**src/rtl/vga_timing_pkg.sv**
```systemverilog
// VGA/VESA raster timing types, presets and helpers.
// Shared by the axis counter and the timer top.
package vga_timing_pkg;

  typedef struct packed {
    logic [15:0] active;
    logic [15:0] fp;
    logic [15:0] sync;
    logic [15:0] bp;
  } vga_axis_t;

  typedef struct packed {
    vga_axis_t h;
    vga_axis_t v;
    logic      hpol;
    logic      vpol;
  } vga_mode_t;

  typedef struct packed {
    logic hs;
    logic vs;
    logic vis;
  } vga_flags_t;

  localparam vga_mode_t VGA_640X480_60 = '{
    h: '{16'd640, 16'd16, 16'd96, 16'd48},
    v: '{16'd480, 16'd10, 16'd2, 16'd33},
    hpol: 1'b0,
    vpol: 1'b0
  };

  localparam vga_mode_t SVGA_800X600_60 = '{
    h: '{16'd800, 16'd40, 16'd128, 16'd88},
    v: '{16'd600, 16'd1, 16'd4, 16'd23},
    hpol: 1'b1,
    vpol: 1'b1
  };

  function automatic int unsigned total(vga_axis_t a);
    return int'(a.active) + int'(a.fp) + int'(a.sync) + int'(a.bp);
  endfunction

endpackage

```
**src/rtl/vga_timer_param_axis.sv**
```systemverilog
// One raster axis: wrapping counter plus sync/active decode.
// Horizontal and vertical axes are both built from this.
module vga_axis_counter
  import vga_timing_pkg::*;
#(
  parameter vga_axis_t   AXIS = VGA_640X480_60.h,
  parameter int unsigned W    = 10
) (
  input  logic         clk_i,
  input  logic         rst_ni,
  input  logic         step_i,
  output logic [W-1:0] count,
  output logic         wrap,
  output logic         sync_active,
  output logic         active
);

  localparam int unsigned TOTAL = total(AXIS);
  localparam int unsigned S0_I  = int'(AXIS.active) + int'(AXIS.fp);
  localparam int unsigned S1_I  = S0_I + int'(AXIS.sync);

  localparam logic [W-1:0] LAST = W'(TOTAL - 1);
  localparam logic [W-1:0] ACT  = W'(int'(AXIS.active));
  localparam logic [W-1:0] S0   = W'(S0_I);
  localparam logic [W-1:0] S1   = W'(S1_I);

  always_ff @(posedge clk_i) begin
    if (!rst_ni) begin
      count <= '0;
    end else if (step_i) begin
      count <= wrap ? '0 : count + 1'b1;
    end
  end

  assign wrap        = (count == LAST);
  assign sync_active = (count >= S0) && (count < S1);
  assign active      = (count < ACT);

endmodule

```
**src/rtl/vga_timer_param.sv**
```systemverilog
// Parametrised VGA raster timer with pixel enable, strobes,
// frame counter and optional sync/visible pipeline delay.
module vga_timer_param
  import vga_timing_pkg::*;
#(
  parameter int unsigned H_ACTIVE   = 640,
  parameter int unsigned H_FP       = 16,
  parameter int unsigned H_SYNC     = 96,
  parameter int unsigned H_BP       = 48,
  parameter int unsigned V_ACTIVE   = 480,
  parameter int unsigned V_FP       = 10,
  parameter int unsigned V_SYNC     = 2,
  parameter int unsigned V_BP       = 33,
  parameter bit          HSYNC_POL  = 1'b0,
  parameter bit          VSYNC_POL  = 1'b0,
  parameter int unsigned COORD_W    = 10,
  parameter int unsigned FRAME_W    = 8,
  parameter int unsigned PIPE_DELAY = 0
) (
  input  logic               clk_i,
  input  logic               rst_ni,
  input  logic               en_i,
  output logic               hsync_o,
  output logic               vsync_o,
  output logic               visible_o,
  output logic [COORD_W-1:0] position_x_o,
  output logic [COORD_W-1:0] position_y_o,
  output logic               line_start_o,
  output logic               frame_start_o,
  output logic [FRAME_W-1:0] frame_count_o
);

  localparam vga_axis_t H_AXIS = '{
    16'(H_ACTIVE), 16'(H_FP), 16'(H_SYNC), 16'(H_BP)};
  localparam vga_axis_t V_AXIS = '{
    16'(V_ACTIVE), 16'(V_FP), 16'(V_SYNC), 16'(V_BP)};

  localparam longint H_TOTAL = longint'(total(H_AXIS));
  localparam longint V_TOTAL = longint'(total(V_AXIS));
  localparam longint C_MAX   = longint'(1) << COORD_W;

  if (H_TOTAL > C_MAX || V_TOTAL > C_MAX ||
      H_ACTIVE == 0 || H_FP == 0 || H_SYNC == 0 ||
      H_BP == 0 || V_ACTIVE == 0 || V_FP == 0 ||
      V_SYNC == 0 || V_BP == 0 || COORD_W == 0 ||
      FRAME_W == 0 || PIPE_DELAY > 4) begin : g_bad
    $error("vga_timer_param: illegal parameters");
  end

  logic       h_wrap, h_sync, h_act;
  logic       v_wrap, v_sync, v_act;
  vga_flags_t raw, dly;

  vga_axis_counter #(.AXIS(H_AXIS), .W(COORD_W)) u_h (
    .clk_i       (clk_i),
    .rst_ni      (rst_ni),
    .step_i      (en_i),
    .count       (position_x_o),
    .wrap        (h_wrap),
    .sync_active (h_sync),
    .active      (h_act)
  );

  vga_axis_counter #(.AXIS(V_AXIS), .W(COORD_W)) u_v (
    .clk_i       (clk_i),
    .rst_ni      (rst_ni),
    .step_i      (en_i && h_wrap),
    .count       (position_y_o),
    .wrap        (v_wrap),
    .sync_active (v_sync),
    .active      (v_act)
  );

  always_ff @(posedge clk_i) begin
    if (!rst_ni) begin
      frame_count_o <= '0;
    end else if (en_i && h_wrap && v_wrap) begin
      frame_count_o <= frame_count_o + 1'b1;
    end
  end

  assign raw = '{hs: h_sync, vs: v_sync, vis: h_act && v_act};

  // Flags are stored as "active" bits so reset zeros mean inactive.
  if (PIPE_DELAY == 0) begin : g_nodly
    assign dly = raw;
  end else begin : g_dly
    vga_flags_t pipe [PIPE_DELAY];
    always_ff @(posedge clk_i) begin
      if (!rst_ni) begin
        for (int i = 0; i < int'(PIPE_DELAY); i++)
          pipe[i] <= '0;
      end else if (en_i) begin
        pipe[0] <= raw;
        for (int i = 1; i < int'(PIPE_DELAY); i++)
          pipe[i] <= pipe[i-1];
      end
    end
    assign dly = pipe[PIPE_DELAY-1];
  end

  assign hsync_o   = dly.hs ? HSYNC_POL : ~HSYNC_POL;
  assign vsync_o   = dly.vs ? VSYNC_POL : ~VSYNC_POL;
  assign visible_o = dly.vis;

  assign line_start_o  = en_i && (position_x_o == '0);
  assign frame_start_o = line_start_o && (position_y_o == '0);

endmodule

```
**config.mk**
```make
export PLATFORM = asap7
export DESIGN_NAME = vga_timer_param
export DESIGN_NICKNAME = d
export VERILOG_FILES = /design/src/rtl/vga_timing_pkg.sv /design/src/rtl/vga_timer_param_axis.sv /design/src/rtl/vga_timer_param.sv
export SDC_FILE = /design/constraint.sdc
export NUM_CORES = 1
export LEC_CHECK = 0
export ABC_AREA = 1
export BUFFER_PORTS_ARGS = -buffer_cell BUFx2_ASAP7_75t_R
export CAP_MARGIN = 20
export CORE_UTILIZATION = 55
export CORNER = BC
export CTS_CLUSTER_DIAMETER = 20
export DETAILED_ROUTE_END_ITERATION = 10
export PLACE_DENSITY = 0.81
export SLEW_MARGIN = 10
export SYNTH_ARGS = -nofsm -noshare
export SYNTH_HDL_FRONTEND = slang
export SYNTH_SLANG_ARGS = --single-unit
```
**constraint.sdc**
```tcl
# times in ps, capacitances in fF
create_clock -name clk_i -period 248 [get_ports clk_i]
set_input_delay 12.4 -clock clk_i [delete_from_list [all_inputs] [get_ports clk_i]]
set_output_delay 12.4 -clock clk_i [all_outputs]
set_load 2 [all_outputs]
```
==> impl_metrics.py, run 1 <==
metrics = {
    "yosys": {
        "syn_nets": 234,
        "synth_seq_area_share": 0.288,
        "postSynthCellCount": 231,
        "synthAdderAreaFrac": 0,
        "synth-seq-cells": 28,
        "postSynthAreaPerCell_um2": 0.123,
        "synth-simple-area-share": 0.474,
        "synth_comb_area_leader": "simple AND/OR/NAND/NOR gates",
        "synth-xor-area-share": 0.0113,
        "synth_compound_area_frac": 0.130,
        "syn_area_um2": 28.3,
        "yosysWarnings": 1,
        "synthDistinctLibCells": 30,
    },
    "clocking": {
        "h-tree-depth": 1,
        "cts_hold_buf": 0,
        "clock_sinks": 28,
        "clock_latency_ps": 39,
        "cts_tree": "done",
        "root_buffer": "BUFx2",
        "numCtsBuffers": 3,
        "postCtsSetupBuffers": 0,
        "path_clk_slew_ps": 36,
        "cts_repair_resize_count": 0,
        "clockBufferDepth": 2,
    },
    "grt": {
        "overflow": 0,
        "gr-usage-all-layers": 0.0753,
        "grt_max_degree": 17,
        "grt_pass1_vias": 1839,
        "grt_pass1_wl_um": 833,
    },
    "floorplanning": {
        "pin_count": 36,
        "core_area_um2": 50.0,
        "die_y_um": 9.18,
        "die_area_um2": 84.2,
        "initial_core_util": 0.566,
        "die_x_um": 9.18,
        "rows": 26,
    },
    "sta": {
        "grt_setup_unrepaired": "false",
        "tns_ps": 0,
        "worst_slew_pin_slew_ps": 95.9,
        "finalMaxSlewViolations": 0,
        "skew_ps": 3.30,
        "period_share": 0.833,
        "setup_viol": 0,
        "min_period_ps": 207,
        "hold_violations": 0,
        "slew_headroom": 0.700,
        "fmax_mhz": 4840,
    },
    "place": {
        "gp_congestion": 0.503,
        "place_hpwl_um": 400,
        "postPlaceCellArea_um2": 31.5,
        "port-buffer-count": 35,
    },
    "power_and_ir_drop": {
        "power_density_mw_per_mm2": 8590,
        "p_leak_nw": 18.6,
        "ir_drop_v": 0.00286,
    },
    "setup_path": {
        "cp-end-kind": "register",
        "path_class": "register to register",
        "critical_path.startpoint_type": "register",
        "crit_required_ps": 280,
        "path_max_fanout": 12,
        "r2r_cells": 6,
        "cp.arrival_ps": 238,
    },
    "hold_path": {
        "hold_depth": 3,
        "hold_path_class": "primary input to register",
    },
    "finish": {
        "nets": 266,
        "antennaDiodeCount": 0,
        "fin_area_um2": 31.8,
        "final_util": 0.635,
        "drive_above_1_share": 0.244,
        "final_common_cell": "BUFx2",
        "final_cell_mix": "BUFx2 (38), INVx1 (34), NAND2x1 (32), NOR2x1 (29), DFFHQNx1 (28)",
        "syn_to_final_growth_pct": 12.2,
    },
    "drt": {
        "drt_iter0_markers": 28,
        "wl_um": 500,
        "wl_m3_um": 237,
        "dr_total_vias": 1936,
        "drc": 0,
        "ant_nets": 0,
        "m4_wirelength_um": 40,
        "drt-wirelength-per-cell_um": 1.59,
        "first_pass_iters": 3,
        "avgViaCountPerCell": 6.17,
        "wl_m2_um": 203,
    },
    "job": {
        "cap_viol_max_count": 0,
    },
    "run_status": {
        "status": "completed",
    },
}
[synth_stat cells]
cell type,instances,share of area
AND2x2,3,0.0093
AND3x1,16,0.049
AND3x2,1,0.0036
AND4x1,4,0.014
AND4x2,1,0.0041
AO21x1,5,0.015
AOI211x1,1,0.0062
AOI21x1,11,0.045
AOI221x1,1,0.0072
BUFx12f,1,0.0093
BUFx2,3,0.0077
BUFx3,2,0.0062
BUFx6f,2,0.010
DFFHQNx1,28,0.29
INVx1,34,0.052
INVx2,3,0.0062
INVx8,1,0.0051
NAND2x1,32,0.099
NAND2x2,4,0.021
NAND3x1,13,0.074
NAND3x2,1,0.010
NOR2x1,29,0.090
NOR2x2,4,0.021
NOR3x1,9,0.051
NOR3x2,1,0.010
OA21x2,4,0.014
OAI21x1,10,0.041
OR4x1,4,0.014
OR5x1,1,0.0041
XOR2x2,2,0.011
[report_power, final]
part | switching, mW | total, mW | internal [mW]
clock | 0.0536 | 0.0800 | 0.0264
sequential | 0.00273 | 0.173 | 0.171
combinational | 0.0125 | 0.0199 | 0.00738
[logic make-up after synthesis]
group,after synthesis
AO/OA/AOI/OAI,32
XOR/XNOR,2
buffers and inverters,46
flip-flops,28
AND/OR/NAND/NOR,123
[sequential cells by signal, indices dropped and copies added, names as in the netlist]
signal and count:
u_h.count 10, u_v.count 10, frame_count_o 8
[critical path: stages, from the launching register on]
cell	delay, ps
DFFHQNx1	63
NOR3x2	26
NAND2x2	20
NOR2x2	30
NAND2x2	26
NAND2x1	16
NOR3x1	11
[per-layer routing]
layer / track usage / up-vias / part of all wire
M7: 0 / - / 0
M6: 0 / 0 / 0
M5: 0.0260 / 0 / 0.036
M4: 0.0216 / 24 / 0.080
M3: 0.139 / 85 / 0.47
M2: 0.179 / 1024 / 0.41
M1: - / 803 / -
[final timing paths]
kind	from	endpoint	slack, ps
min	rst_ni	frame_count_o[7]$_SDFFE_PN0P_	2
max reg2reg	u_h.count[1]$_SDFFE_PN0P_	u_v.count[9]$_SDFFE_PN0P_	41
min reg2reg	frame_count_o[4]$_SDFFE_PN0P_	frame_count_o[4]$_SDFFE_PN0P_	41
max	u_h.count[1]$_SDFFE_PN0P_	u_v.count[9]$_SDFFE_PN0P_	41
[metrics by stage]
stage / std cells / hold WS (ps) / power, mW / setup slack [ps]
after floorplan: 231 / 32.5 / 0.197 / 61.9
after global placement: 310 / 39.3 / 0.200 / 46.7
after detailed placement: 310 / 39.8 / 0.200 / 43.0
after CTS: 314 / 1.83 / 0.274 / 43.0
after global routing: 314 / 2.32 / 0.278 / 34.6
final: 314 / 2.16 / 0.273 / 41.3
[area by class of cell]
class,count,area (µm²)
repair buffers,35,2.55
well taps,52,1.52
inverters,38,1.81
clock buffers,4,0.335
fillers,297,18.2
multi-input cells,157,17.4
flip-flops and latches,28,8.16
Power figures use the tool's default switching activity.
==> run 2: changes to the inputs <==
Settings changed: ABC_AREA 1 to 0, PLACE_DENSITY 0.81 to 0.83.
Clock period 248 ps to 200 ps, I/O delays scaled along.
==> run 2 against run 1 <==
Against the previous run:
- the run now ends with setup timing unresolved
- setup slack worse by 56 ps
- total power up 17%
- register-to-register slack worse by 49 ps
- cell count down 11%
- critical path type is now register to output port
==> impl_metrics.py, run 2 <==
metrics = {
    "yosys": {
        "synth.top_cells.by_count": "INVx1 (29), DFFHQNx1 (28), AND3x1 (13)",
        "yosysWarnings": 1,
        "yosysTopAreaCell": "DFFHQNx1",
        "syn_nets": 180,
        "syn_area_um2": 22.5,
        "synthDistinctLibCells": 30,
        "synth_top_area_frac": 0.362,
        "postSynthAreaPerCell_um2": 0.127,
        "yosys-top-cells-area": "DFFHQNx1 (36%), XNOR2x2 (6.4%), INVx1 (5.6%), AND3x1 (5.0%), AND2x2 (4.3%)",
        "synth_seq_area_share": 0.362,
        "async_flop_share": 0,
        "ys.flop_type": "DFFHQNx1",
        "synth-seq-cells": 28,
        "postSynthCellCount": 177,
        "synth.most_common_cell": "INVx1",
    },
    "drt": {
        "dr_total_vias": 1762,
        "ant_nets": 0,
        "drc": 0,
        "first_pass_iters": 2,
        "top_layer": "M5",
        "wl_um": 446,
        "m4_wirelength_um": 41,
        "wl_m3_um": 236,
        "drt_iter0_markers": 26,
        "avgViaCountPerCell": 6.29,
        "wl_m2_um": 153,
        "drt-wirelength-per-cell_um": 1.59,
    },
    "power_and_ir_drop": {
        "power_density_mw_per_mm2": 11200,
        "power_uw": 321,
        "ir_drop_v": 0.00398,
        "p_leak_nw": 21.1,
    },
    "place": {
        "preCtsSetupSlack_ps": 5.28,
        "place_hpwl_um": 340,
        "port-buffer-count": 35,
        "postPlaceCellArea_um2": 27.2,
        "gp_congestion": 0.521,
    },
    "setup_path": {
        "crit_buf_inv": 1,
        "crit_required_ps": 190,
        "crit_chain": "AND3x1 > AND5x1 > AND5x1 > AND4x1 > BUFx3",
        "cpPeakStageDelay_ps": 46,
        "crit_family": "simple AND/OR/NAND/NOR gates",
        "path_max_fanout": 2,
        "crit_top_cell": "AND5x1",
        "path_class": "register to output port",
        "critPathSlowestCell": "DFFHQNx2",
        "r2r_cells": 7,
        "critical_path.startpoint_type": "register",
        "cp-end-kind": "output port",
        "cp.arrival_ps": 205,
        "crit_cells": 5,
    },
    "clocking": {
        "cts_tree": "done",
        "root_buffer": "BUFx2",
        "cts_hold_buf": 0,
        "clockBufferDepth": 2,
        "h-tree-depth": 1,
        "numCtsBuffers": 3,
        "path_clk_slew_ps": 33,
        "clock_sinks": 28,
        "clock_latency_ps": 38,
    },
    "run_status": {
        "violations": "setup timing",
        "status": "complete, but fails checks",
    },
    "sta": {
        "tns_ps": -41.0,
        "slew_headroom": 0.747,
        "worst_slew_pin_slew_ps": 81.0,
        "hold_violations": 0,
        "period_share": 1.08,
        "setup_viol": 6,
        "min_period_ps": 215,
        "worst_slack_ps": -15.1,
        "grt_setup_unrepaired": "true",
        "skew_ps": 3.36,
        "fmax_mhz": 4650,
        "finalMaxSlewViolations": 0,
    },
    "floorplanning": {
        "pin_count": 36,
        "rows": 23,
        "die_x_um": 8.40,
        "core_area_um2": 39.6,
        "die_y_um": 8.40,
        "initial_core_util": 0.570,
        "die_area_um2": 70.6,
    },
    "finish": {
        "fin_area_um2": 28.6,
        "final_cell_mix": "BUFx2 (36), INVx1 (29), DFFHQNx1 (27), BUFx3 (26), AND3x1 (13)",
        "nets": 239,
        "final_util": 0.722,
        "drive_above_1_share": 0.491,
        "top_regs": "u_h.count: 10 flops, u_v.count: 10 flops, frame_count_o: 8 flops",
        "antennaDiodeCount": 0,
        "syn_to_final_growth_pct": 26.7,
        "final_common_cell": "BUFx2",
    },
    "grt": {
        "grt_max_degree": 30,
        "gr-usage-all-layers": 0.0803,
        "overflow": 0,
        "grt_pass1_wl_um": 715,
        "grt_pass1_vias": 1714,
    },
    "hold_path": {
        "hold_depth": 3,
        "hold_path_class": "primary input to register",
    },
    "job": {
        "cap_viol_max_count": 0,
    },
}
-- run 2: changes by cell type in the layout (fill, tap and decap cells not counted), moves of 10 or more --
cell | before | now
AOI21x1 | 11 | 0
BUFx3 | 0 | 26
NAND2x1 | 32 | 4
NAND3x1 | 13 | 0
NOR2x1 | 29 | 4
OR3x1 | 0 | 10
-- run 2: final timing paths --
kind | startpoint | slack (ps) | end
max | u_h.count[5]$_SDFFE_PN0P_ | -15 | frame_start_o
min | en_i | 0.6 | u_h.count[1]$_SDFFE_PN0P_
max reg2reg | u_h.count[5]$_SDFFE_PN0P_ | -8 | u_v.count[6]$_SDFFE_PN0P_
min reg2reg | u_h.count[2]$_SDFFE_PN0P_ | 54 | u_h.count[2]$_SDFFE_PN0P_
-- run 2: report_power, final --
part           internal (mW)  switching [mW]  total (mW)
clock                 0.0207          0.0629      0.0836
combinational         0.0121          0.0113      0.0234
sequential             0.212         0.00193       0.214
total                  0.245          0.0761       0.321
-- run 2: metal layers --
| layer | up-vias | global-route usage |
|---|---|---|
| M4 | 22 | 0.0270 |
| M6 | 0 | 0 |
| M1 | 708 | - |
| M7 | - | 0 |
| M5 | 0 | 0.0233 |
| M3 | 110 | 0.184 |
| M2 | 922 | 0.154 |
-- run 2: logic make-up after synthesis --
logic type / synth area share
flip-flops: 0.362
AO/OA/AOI/OAI: 0.0841
buffers and inverters: 0.0957
AND/OR/NAND/NOR: 0.363
XOR/XNOR: 0.0951
-- run 2: timing repair --
| item | in CTS | in global routing |
|---|---|---|
| resized for setup | 4 | 4 |
| setup endpoints to repair | 3 | 8 |
| setup buffers | 4 | 5 |
| pin swaps | 4 | 13 |
-- run 2: area by class of cell --
type                            count  area (µm²)
Clock buffer                        3       0.219
Fill cell                         206        11.0
Inverter                           32        1.49
Multi-Input combinational cell    110        12.4
Sequential cell                    28        8.18
Tap cell                           46        1.34
Timing Repair Buffer               61        4.97
-- run 2: through the flow --
step	cells	hold WS, ps
after global routing	280	1.17
final	280	0.613
after detailed placement	268	43.8
after global placement	268	43.5
after CTS	275	0.560
after floorplan	177	24.7
-- run 2: worst reg2reg max path, stage by stage (launching register included) --
cell,delay (ps)
DFFHQNx2,46
BUFx3,15
BUFx6f,13
INVx3,5
OR5x1,41
OR4x2,46
OAI21x1,13
AND3x2,21
==> run 3: changes to the inputs <==
Settings changed: MAX_ROUTING_LAYER from default to M5, SKIP_CTS_REPAIR_TIMING from default to 1.
==> run 3 against run 2 <==
Against the previous run:
- the flow still finishes with violations (setup timing)
- hold slack gained 0.54 ps
- count of clock-buffer cells in the layout is the same
- die area is the same
- setup slack lost 4.9 ps
- non-clock buffer count shrank 2
- design area down 0.82%
- sequential share of layout area up 0.29 points
- critical path type unchanged
- critical endpoint unchanged
- largest cell class unchanged
- largest power group unchanged
==> impl_metrics.py, run 3 (synthesis results as in run 2) <==
metrics = {
    "run_status": {
        "status": "complete, but fails checks",
        "violations": "setup timing",
    },
    "grt": {
        "grt_max_degree": 30,
        "overflow": 0,
        "grt_pass1_vias": 1645,
        "grt_pass1_wl_um": 694,
        "gr-usage-all-layers": 0.102,
    },
    "finish": {
        "top_regs": "u_h.count: 10 flops, u_v.count: 10 flops, frame_count_o: 8 flops",
        "antennaDiodeCount": 0,
        "multi_input_area_um2": 12.4,
        "final_cell_count_no_fill": 278,
        "fillers": 198,
        "drive_above_1_share": 0.491,
        "fin_area_um2": 28.3,
        "seq_area_um2": 8.19,
        "final_common_cell": "BUFx2",
        "final_util": 0.716,
        "syn_to_final_growth_pct": 25.7,
        "nets": 237,
        "final_cell_mix": "BUFx2 (36), INVx1 (29), DFFHQNx1 (26), BUFx3 (25), AND3x1 (13)",
    },
    "power_and_ir_drop": {
        "p_leak_nw": 20.7,
        "power_uw": 321,
        "power_density_mw_per_mm2": 11300,
        "ir_drop_v": 0.00390,
    },
    "floorplanning": {
        "die_y_um": 8.40,
        "rows": 23,
        "die_area_um2": 70.6,
        "core_area_um2": 39.6,
        "die_x_um": 8.40,
        "initial_core_util": 0.570,
        "pin_count": 36,
    },
    "drt": {
        "wl_um": 450,
        "avgViaCountPerCell": 6.22,
        "drt_iter0_markers": 26,
        "first_pass_iters": 3,
        "dr_total_vias": 1729,
        "drc": 0,
        "drt-wirelength-per-cell_um": 1.62,
        "ant_nets": 0,
    },
    "sta": {
        "min_period_ps": 220,
        "setup_viol": 2,
        "hold_violations": 0,
        "period_share": 1.10,
        "worst_slew_pin_slew_ps": 76.2,
        "slew_headroom": 0.762,
        "finalMaxSlewViolations": 0,
        "fmax_mhz": 4550,
        "skew_ps": 3.11,
        "worst_slack_ps": -20.0,
        "grt_setup_unrepaired": "true",
    },
    "place": {
        "port-buffer-count": 35,
        "place_hpwl_um": 340,
        "dp_cells": 268,
        "gp_congestion": 0.583,
        "postPlaceCellArea_um2": 27.2,
    },
    "clocking": {
        "clockBufferDepth": 2,
        "cts_tree": "done",
        "h-tree-depth": 1,
        "numCtsBuffers": 3,
        "clock_sinks": 28,
        "root_buffer": "BUFx2",
        "path_clk_slew_ps": 33,
        "clock_latency_ps": 38,
    },
    "setup_path": {
        "crit_buf_inv": 1,
        "crit_family": "simple AND/OR/NAND/NOR gates",
        "cpPeakStageDelay_ps": 51,
        "path_class": "register to output port",
        "crit_top_cell": "AND5x1",
        "crit_chain": "AND3x1 > AND5x1 > AND5x1 > AND4x1 > BUFx3",
        "cp.arrival_ps": 210,
        "cp-end-kind": "output port",
        "path_max_fanout": 4,
        "crit_required_ps": 190,
        "critPathSlowestCell": "DFFHQNx2",
        "critical_path.startpoint_type": "register",
    },
    "hold_path": {
        "hold_path_class": "primary input to register",
    },
    "job": {
        "cap_viol_max_count": 0,
    },
}
-- run 3: cell types whose count changed in the layout (fill, tap and decap cells not counted) --
cell | previous run | this run
BUFx3 | 26 | 25
BUFx6f | 2 | 1
DFFHQNx1 | 27 | 26
DFFHQNx2 | 1 | 2
INVx2 | 1 | 2
INVx3 | 1 | 0
-- run 3: power by group --
| group | internal (mW) | switching [mW] | total [mW] |
|---|---|---|---|
| Combinational | 0.0122 | 0.0114 | 0.0237 |
| Clock | 0.0207 | 0.0624 | 0.0831 |
| Sequential | 0.212 | 0.00194 | 0.214 |
-- run 3: routing by layer --
metal  track usage  vias up  wire length (µm)
M7               -        -                 0
M6               -        0                 0
M5          0.0239        0                14
M4          0.0198       20                34
M3           0.174       85               242
M2           0.160      919               158
M1               -      705                 -
-- run 3: worst paths after layout --
path,from,endpoint,slack [ps],cells past startpoint
min,en_i,u_h.count[1]$_SDFFE_PN0P_,1,3
max,u_h.count[6]$_SDFFE_PN0P_,frame_start_o,-20,5
max reg2reg,u_h.count[5]$_SDFFE_PN0P_,u_v.count[6]$_SDFFE_PN0P_,2,6
min reg2reg,u_h.count[2]$_SDFFE_PN0P_,u_h.count[2]$_SDFFE_PN0P_,54,2
-- run 3: area by class of cell --
class                   instances  area share
multi-input cells             110       0.436
flip-flops and latches         28       0.289
repair buffers                 59       0.167
inverters                      32      0.0520
well taps                      46      0.0473
clock buffers                   3     0.00772
-- run 3: worst register-to-register path, stage by stage (launching register included) --
cell      delay (ps)
DFFHQNx2          51
BUFx3             17
INVx2              6
OR5x1             38
OR4x2             45
OAI21x1           13
AND3x2            21
-- run 3: per-stage QoR --
stage	hold WS (ps)	TNS [ps]	setup WS (ps)
2_1_floorplan	24.7	0	6.97
3_3_place_gp	43.5	0	8.76
3_5_place_dp	43.8	0	4.79
4_1_cts	0.223	-40.4	-30.0
5_1_grt	1.58	-41.7	-23.3
6_report	1.15	-29.6	-20.0
